===== config.mk =====
export PLATFORM = asap7
export DESIGN_NAME = cpu_datapath
export DESIGN_NICKNAME = d
export VERILOG_FILES = /design/src/rtl/cpu_datapath.sv
export SDC_FILE = /design/constraint.sdc
export NUM_CORES = 1
export LEC_CHECK = 0
export ABC_AREA = 0
export BUFFER_PORTS_ARGS = -buffer_cell BUFx4_ASAP7_75t_R
export CORE_MARGIN = 2.5
export CORE_UTILIZATION = 59
export CORNER = BC
export DETAILED_ROUTE_END_ITERATION = 8
export GPL_TIMING_DRIVEN = 0
export PLACE_DENSITY = 0.86
export SLEW_MARGIN = 25
export SYNTH_ARGS = -nofsm -noshare
export SYNTH_HDL_FRONTEND = slang
export SYNTH_SLANG_ARGS = --single-unit

===== constraint.sdc =====
# times in ps, capacitances in fF
create_clock -name clk -period 350 [get_ports clk]
set_input_delay 87.5 -clock clk [delete_from_list [all_inputs] [get_ports clk]]
set_output_delay 87.5 -clock clk [all_outputs]
set_load 2 [all_outputs]

===== src/rtl/cpu_datapath.sv =====
// 8-bit CPU register file and internal bus: X/Y/SP/A/PC/P/IR, PC auto-increment, SO pin sync.
// Define CPU_DATAPATH_CONTENTION_DETECT_EN to add the sticky bus_err contention output.
module cpu_datapath #(
  parameter logic [7:0] RESET_SP = 8'hFD,
  parameter logic [7:0] RESET_P  = 8'h34
) (
  input  logic        clk,
  input  logic        rst,
  input  logic        rdy,
  input  logic        rw,
  input  logic        irxi,
  input  logic        iryi,
  input  logic        spri,
  input  logic        ai,
  input  logic        pchi,
  input  logic        pcli,
  input  logic        psri,
  input  logic        iri,
  input  logic        irxo,
  input  logic        iryo,
  input  logic        spro,
  input  logic        ao,
  input  logic        pcho,
  input  logic        pclo,
  input  logic        psro,
  input  logic        iro,
  input  logic        so,
  input  logic [7:0]  din,
  output logic [15:0] addr,
  output logic [7:0]  dout,
  output logic        mem_we,
  output logic        fetch,
  output logic [7:0]  ir_q,
  output logic [7:0]  p_q
`ifdef CPU_DATAPATH_CONTENTION_DETECT_EN
  ,
  output logic        bus_err
`endif
);

  logic [7:0]  x_q, y_q, sp_q, a_q, pch_q, pcl_q;
  logic [7:0]  bus;
  logic        addr_phase, pc_inc;
  logic [15:0] pc_next;
  logic        so_s1, so_s2, so_s3, so_fall, so_pend, so_req;

  assign addr_phase = pcho & pclo;
  assign pc_inc     = addr_phase & ~rw & rdy;
  assign pc_next    = {pch_q, pcl_q} + 16'd1;
  assign so_fall    = so_s3 & ~so_s2;
  assign so_req     = so_fall | so_pend;

  assign addr   = {pch_q, pcl_q};
  assign dout   = bus;
  assign mem_we = rw & rdy;
  assign fetch  = addr_phase;

  always_comb begin
    bus = din;
    if (!addr_phase) begin
      if      (irxo) bus = x_q;
      else if (iryo) bus = y_q;
      else if (spro) bus = sp_q;
      else if (ao)   bus = a_q;
      else if (pcho) bus = pch_q;
      else if (pclo) bus = pcl_q;
      else if (psro) bus = p_q;
      else if (iro)  bus = ir_q;
    end
  end

  always_ff @(posedge clk or negedge rst) begin
    if (!rst) begin
      x_q     <= 8'h00;
      y_q     <= 8'h00;
      a_q     <= 8'h00;
      sp_q    <= RESET_SP;
      pch_q   <= 8'h00;
      pcl_q   <= 8'h00;
      p_q     <= RESET_P;
      ir_q    <= 8'hEA;
      so_s1   <= 1'b1;
      so_s2   <= 1'b1;
      so_s3   <= 1'b1;
      so_pend <= 1'b0;
    end else begin
      // Synchronizer runs free so SO edges are caught even while stalled.
      so_s1 <= so;
      so_s2 <= so_s1;
      so_s3 <= so_s2;
      if (rdy) begin
        if (irxi) x_q  <= bus;
        if (iryi) y_q  <= bus;
        if (spri) sp_q <= bus;
        if (ai)   a_q  <= bus;
        if (iri)  ir_q <= bus;
        if (pchi)        pch_q <= bus;
        else if (pc_inc) pch_q <= pc_next[15:8];
        if (pcli)        pcl_q <= bus;
        else if (pc_inc) pcl_q <= pc_next[7:0];
        // A bus load of P overrides and discards any pending SO set.
        if (psri)        p_q <= {bus[7:6], 1'b1, bus[4:0]};
        else if (so_req) p_q <= p_q | 8'h40;
        so_pend <= 1'b0;
      end else begin
        so_pend <= so_req;
      end
    end
  end

`ifdef CPU_DATAPATH_CONTENTION_DETECT_EN
  logic [7:0] drv;
  logic       multi_drv;

  assign drv       = {irxo, iryo, spro, ao, pcho, pclo, psro, iro};
  assign multi_drv = (drv & (drv - 8'd1)) != 8'd0;

  always_ff @(posedge clk or negedge rst) begin
    if (!rst)                                bus_err <= 1'b0;
    else if (rdy && !addr_phase && multi_drv) bus_err <= 1'b1;
  end
`else
  // Without contention detection the priority mux resolves multiple drivers silently.
`endif

endmodule


* Yosys cells after proc, flatten, opt, wreduce, memory -nomap -nowiden *
Cells that the tools add are included.

storage, ports and cells
  flip-flop bits (word level) = 68
  logic and storage cells = 50
  bits of input ports = 29

cells by class
  muxes and demuxes = 16
  bitwise operators = 8
  reduce and logical (&&, ||, !) cells = 12
  add/sub/neg operators = 1

operator list
  cell                     count
  $mux W8                  14
  $reduce_and A2 Y1        9
  $add A16 B1 Y16 const B  1
  $mux W7                  1
  $reduce_bool A2 Y1       3
  $and A1 B1 Y1            5
  $not A1 Y1               2
  $mux W1                  1
  $or A1 B1 Y1             1

* Logic depth before layout (Yosys ltp) *
Gate-level depths: netlist of run 1.

  depth in word-level cells = 10
  depth in mapped cells = 8
  depth with buffers taken out = 6

* Least setup slack after synthesis of run 1 *
No wires, ideal clock.

  path type = input to output
  start point = input port iro
  end point = output port dout[1]
  buffers on the path = 2
  cell stages on the path = 8
  data arrival time = 238.3 ps
  path slack = 24.2 ps
  required time = 262.5 ps
  path through = BUFx2 INVx1 AND2x2 OA21x2 OA31x2 OA211x2 BUFx2 OR2x2

on the way
  cells in the longest elaborated chain, start to end = 9

RTL lines
  item             line  source
  start, declared  26    input logic iro,
  $mux W8          68    else if (iro) bus = ir_q;
  $mux W8          67    else if (psro) bus = p_q;
  $mux W8          66    else if (pclo) bus = pcl_q;
  $mux W8          65    else if (pcho) bus = pch_q;
  $mux W8          64    else if (ao) bus = a_q;
  $mux W8          63    else if (spro) bus = sp_q;
  $mux W8          62    else if (iryo) bus = y_q;
  $mux W8          61    if (irxo) bus = x_q;
  $mux W8          60    if (!addr_phase) begin
  end, declared    30    output logic [7:0] dout,

No other way between the ends.

* Worst setup path after layout of run 1 *
  start point = input port pclo
  end point = output port dout[3]

on the way
  cells in the longest elaborated chain, start to end = 7
  elaborated cells on any way between the ends = 8
  those cells by class = mux (7); bitwise (1)

RTL lines
  item             line  source
  start, declared  24    input logic pclo,
  $mux W8          66
  $mux W8          65
  $mux W8          64
  $mux W8          63
  $mux W8          62
  $mux W8          61
  $mux W8 *        60

Mark *: on every way between the ends. The rest lies on a longest branch, timed or not.

==> reports/metrics.cfg, run 1 <==
[critical_path]
required_ps=263
reg2reg_to=pch_q[4]$_DFFE_PN0P_
critPathLaunchType=input pin
reg2reg_from=pcl_q[3]$_DFFE_PN0P_
path_class=in -> out
cp-end-kind=output port
max_stage_delay_ps=31
path_buf_inv=3
cp_max_fo=8
reg2reg_depth=6
cp.arrival_ps=258
crit_path_top_delay_cell=AND3x2
crit_chain=BUFx4 > INVx1 > AND3x2 > OA21x2 > OA31x2 > OA211x2 > OR2x2 > BUFx4
rrSetupSlack_ps=106
critPathTopFamily=compound AO/OA/AOI/OAI gates
cp_common_cell=BUFx4

[pwr]
p_int_mw=0.6482
irDropWorstVdd_mv=4.744
combPwrFrac_pct=41.5
p_per_area_nw_per_um2=12630
seqPwrFrac_pct=39.5
switching_share_pct=36.98
p_switching_mw=0.3805
power.leakage_nw=43.54
power_mw=1.029
pwr-share-clk_pct=19.0

[synthesis]
ys.flop_type=DFFASRHQNx1
yosysUniqueCellTypes=24
yosys.area.top_type=DFFASRHQNx1
synth-warning-count=1
syn-cell-area_um2=67.30
synth.top_cell.area_share_pct=38.30
syn-mean-instance-area_um2=0.1317
ys_ff_latch=68
synth_cells=511
netlist_top_cells_area=DFFASRHQNx1, OA21x2, NAND2x1, OA31x2, OR2x2
seq_area_frac_synth_pct=38.30
synth-async-reset-ratio_pct=100.0
synthTopCellsByCount=DFFASRHQNx1, INVx1, NAND2x1, OA21x2, OR2x2

[timing]
drv_slew=0
layout_min_cycle_time_ps=345.4
worst_slew_pin_slew_ps=190.0
hold_viol_final=0
setup_viol=0
period_share_pct=98.69
max_slew_margin_pct=40.62
rsz0062_at_grt=no
clock-skew-final_ps=3.416
fmax_mhz=2895

[floorplanning]
dieArea_um2=245.9
die_h_um=15.68
core_um2=109.1
start_util_pct=61.66
ios=71
row_count=38
die_x_um=15.68

[flow_run]
maxCapViolCount=0

[clock_tree]
clock_latency_ps=48
clock_sinks=68
cts_tree=built
cts_max_level=3
clk_path_buf_depth=2
path_clk_slew_ps=19
cts-buffers-inserted=9
cts-root-buf=BUFx4

[hold_path]
min_path_type=reg -> reg
min_from=so_s1$_DFF_PN1_
worstHoldPathCells=1
hold_end=so_s2$_DFF_PN1_

[route]
drcViolationCount=0
detail-route-antenna-nets=0
via_per_inst=7.343
drtIter0Drc=161
wl_per_cell_um=2.369
num_vias=5456
drtPass1Iterations=5
drt-total-wl_mm=1.760

[grt]
grt_pass1_wl_mm=2.609
gr-total-overflow=0
grt_max_degree=69
grt_usage_pct=8.453
grt_pass1_vias=4814

[cells_and_area]
final-seq-area_um2=25.78
nFillCells=571
multi_input_area_um2=35.87
finalNetCount=691
areaGrowthSynthToFinish_pct=21.01
layout-drive-gt1-share_pct=44.38
antenna_cells=0
final_area_um2=81.44

[placement]
io_buffers=64
dpl.hpwl_mm=1.316
gp_congestion=0.5962
placed_area_um2=78.98

[outcome]
status=finished clean

cells by family after synthesis:
family | share of synthesized area [%]
other cells | 0.06499
flops | 38.30
buf+inv | 8.362
compound gates | 28.10
simple gates | 25.17
worst max path at each step:
stage / slack [ps] / startpoint / endpoint / cells past startpoint
2_1_floorplan: 24 / iro / dout[1] / 8
3_3_place_gp: -15 / pclo / dout[3] / 9
3_5_place_dp: -16 / pclo / dout[3] / 9
4_1_cts: -0.8 / pclo / dout[3] / 8
5_1_grt: 0.7 / pclo / dout[6] / 8
6_report: 5 / pclo / dout[3] / 8
worst reg2reg max path, stage delays in order (launching register included):
cell and delay, ps:
DFFASRHQNx1 61, OR4x1 41, OR2x2 23, OR5x1 40
OR4x1 28, OA211x2 28, OA31x2 20
flip-flops by register name, summed over array words and instances, names as in the netlist, 8 cells and up:
name   count
x_q        8
p_q        8
pch_q      8
y_q        8
a_q        8
pcl_q      8
sp_q       8
ir_q       8
power groups by stage:
stage / sequential, mW / clock (mW) / combinational [mW]
detailed placement: 0.412 / 0 / 0.411
floorplan: 0.401 / 0 / 0.293
finish: 0.406 / 0.196 / 0.427
global placement: 0.409 / 0 / 0.407
CTS: 0.404 / 0.196 / 0.408
global route: 0.409 / 0.206 / 0.444
per-stage QoR:
step	setup TNS [ps]	std cells	hold slack, ps	utilization [%]	setup WS (ps)
2_1_floorplan	0	578	30.83	-	24.22
3_3_place_gp	-83.04	718	32.23	72.36	-15.33
3_5_place_dp	-88.31	718	32.00	72.36	-16.20
4_1_cts	-0.7883	728	32.14	73.42	-0.7883
5_1_grt	0	743	33.68	74.62	0.7293
6_report	0	743	32.10	74.62	4.592
layer usage:
layer	GRT usage, %	routed length (um)	vias up
M7	0	0	-
M6	0	0	0
M5	2.121	68	0
M4	4.074	300	65
M3	16.88	860	502
M2	18.10	531	2925
M1	-	-	1964
repair_timing:
item	in CTS	in global routing
endpoints found under the hold margin	0	0
endpoints found under the setup margin	7	6
setup buffers	0	15
gates resized for setup	5	0
hold buffers	0	0
pin swaps	0	6
final cells by class:
| type | count | share of cell area, % |
|---|---|---|
| Inverter | 68 | 3.670 |
| Clock inverter | 7 | 0.7340 |
| Multi-Input combinational cell | 338 | 44.04 |
| Sequential cell | 68 | 31.65 |
| Tie cell | 68 | 3.652 |
| Buffer | 30 | 2.775 |
| Tap cell | 76 | 2.721 |
| Clock buffer | 9 | 1.128 |
| Timing Repair Buffer | 79 | 9.631 |
cell usage in the layout (no fill, tap or decap), types with 8 or more instances in the layout:
master / n
DFFASRHQNx1: 68
INVx1: 67
AND2x2: 21
AOI21x1: 18
OR4x1: 11
TIEHIx1: 68
BUFx4: 73
AO221x1: 12
OR2x2: 43
OA211x2: 21
OR3x1: 24
AND3x1: 8
NOR2x1: 13
BUFx3: 20
OA31x2: 20
OA21x2: 61
BUFx2: 25
NAND2x1: 61
No activity file was read; power rests on OpenSTA's default activity.
==> run 2: changes to the inputs <==
==> constraint.sdc (replaced) <==
# times in ps, capacitances in fF
create_clock -name clk -period 350 [get_ports clk]
set_input_delay 70 -clock clk [delete_from_list [all_inputs] [get_ports clk]]
set_output_delay 70 -clock clk [all_outputs]
set_load 2 [all_outputs]
==> run 2 against run 1 <==
  * Die area unchanged
  * Design area down 1.2%
  * Non-clock buffer count down 9
  * Register-to-register slack about the same
  * Sequential power about the same
  * Sequential share of layout area up 0.37 points
  * Global-route usage about the same
  * Critical endpoint unchanged
  * Largest cell class unchanged
  * Highest routed layer unchanged
==> reports/metrics.cfg, run 2 (synthesis gave the netlist of run 1 again) <==
[outcome]
status=finished clean

[timing]
period_share_pct=95.79  ; -2.9 points
drv_slew=0  ; unchanged
rsz0062_at_grt=no
worst_slew_pin_slew_ps=165.6  ; -24.41 ps
max_slew_margin_pct=48.25  ; +7.6 points
setup_viol=0  ; unchanged
final.setup.tns_ps=0  ; unchanged
worst_slack_ps=14.74  ; +10.15 ps
fmax_mhz=2983  ; +3.0%
clock-skew-final_ps=3.586  ; +0.1699 ps
hold_viol_final=0  ; unchanged
layout_min_cycle_time_ps=335.3  ; -10.15 ps

[route]
detail-route-antenna-nets=0  ; unchanged
drt-total-wl_mm=1.756  ; -0.23%
num_vias=5461  ; +0.092%
drtPass1Iterations=4  ; -1
drcViolationCount=0  ; unchanged
drtIter0Drc=199  ; +24%
via_per_inst=7.440  ; +1.3%
wl_per_cell_um=2.392  ; +1.0%

[critical_path]
critPathLaunchType=input pin
cp.arrival_ps=265  ; +7 ps
required_ps=280  ; +18 ps
cp_max_fo=9  ; +1
path_class=in -> out
cp-end-kind=output port

[cells_and_area]
antenna_cells=0  ; unchanged
final_area_um2=80.50  ; -1.2%
final-seq-area_um2=25.78  ; unchanged
final_util_pct=73.75  ; -0.87 points
nFillCells=583  ; +2.1%
multi_input_area_um2=35.85  ; about the same
finalNetCount=682  ; -1.3%
instances_no_fill=734  ; -1.2%
final_common_cell=BUFx4
areaGrowthSynthToFinish_pct=19.61
layout_common_cells=BUFx4, INVx1, DFFASRHQNx1, TIEHIx1
layout-drive-gt1-share_pct=43.31  ; -1.1 points

[floorplanning]
die_x_um=15.68  ; unchanged
ios=71  ; unchanged
die_h_um=15.68  ; unchanged
start_util_pct=61.66  ; unchanged
row_count=38  ; unchanged
dieArea_um2=245.9  ; unchanged
core_um2=109.1  ; unchanged

[grt]
grt_max_degree=69  ; unchanged
grt_pass1_wl_mm=2.619  ; +0.38%
grt_pass1_vias=4843  ; +0.60%
grt_usage_pct=8.489  ; +0.036 points
gr-total-overflow=0  ; unchanged

[clock_tree]
clock_latency_ps=48  ; about the same
cts_setup_buffers=0  ; unchanged
path_clk_slew_ps=19  ; about the same
cts_tree=built
cts_max_level=3  ; unchanged
cts-buffers-inserted=9  ; unchanged
cts-root-buf=BUFx4
clk_path_buf_depth=2  ; unchanged
post_cts_resized=0  ; -5
clock_sinks=68  ; unchanged
holdBufCountCts=0  ; unchanged

[placement]
placed_area_um2=78.98  ; unchanged
gp_congestion=0.5962  ; unchanged
dp_cells=718  ; unchanged
place_ws_ps=18.80  ; +35.00 ps
dpl.hpwl_mm=1.316  ; unchanged
io_buffers=64  ; unchanged

[pwr]
p_per_area_nw_per_um2=12620  ; about the same
power.leakage_nw=42.70  ; -1.9%
irDropWorstVdd_mv=4.885  ; +3.0%

[hold_path]
min_path_type=in -> reg

[flow_run]
maxCapViolCount=0  ; unchanged

## run 2: path summary, 6_finish.rpt
check                                     start                   end  slack, ps  depth (start not counted)
hold reg to reg                 so_s1$_DFF_PN1_       so_s2$_DFF_PN1_         32                          1
hold / removal                               so       so_s1$_DFF_PN1_         24                          1
min in group asynchronous                   rst  pcl_q[1]$_DFFE_PN0P_         32                          1
setup reg to reg           pcl_q[3]$_DFFE_PN0P_  pch_q[4]$_DFFE_PN0P_        105                          6
max in group asynchronous                   rst   sp_q[0]$_DFFE_PN1P_        232                          1
setup / recovery                           pclo               dout[3]         15                          9
## run 2: final cells by class
cell class	count	share of cell area, %
multi-input combinational	338	44.54
sequential	68	32.02
timing repair buffer	64	8.114
inverter	68	3.695
tie	68	3.695
buffer	36	3.297
tap	76	2.753
clock buffer	9	1.141
clock inverter	7	0.7426
## run 2: critical path, cell delays in order
cell,delay [ps]
BUFx4,19
INVx1,12
AND3x1,35
OA21x2,21
OA31x2,22
OA211x2,18
BUFx2,25
OR2x2,20
BUFx4,18
## run 2: metal layers
layer	track usage, %	wire (um)	vias to the layer above
M1	-	-	1946
M2	18.11	539	2916
M3	16.95	852	533
M4	4.169	297	66
M5	2.121	66	0
M6	0	0	0
M7	0	0	-
## run 2: power by group
| part | switching, mW | leakage [nW] | total [mW] | internal [mW] |
|---|---|---|---|---|
| clock network | 0.123 | 1.13 | 0.197 | 0.0741 |
| registers | 0.0664 | 8.26 | 0.406 | 0.340 |
| logic | 0.190 | 33.3 | 0.413 | 0.223 |
| total | 0.379 | 42.7 | 1.02 | 0.637 |
## run 2: metrics by stage
stage | hold WS (ps) | power [mW]
2_1_floorplan | 30.83 | 0.6941
3_3_place_gp | 32.23 | 0.8162
3_5_place_dp | 32.00 | 0.8227
4_1_cts | 23.85 | 1.013
5_1_grt | 21.07 | 1.044
6_report | 24.16 | 1.016
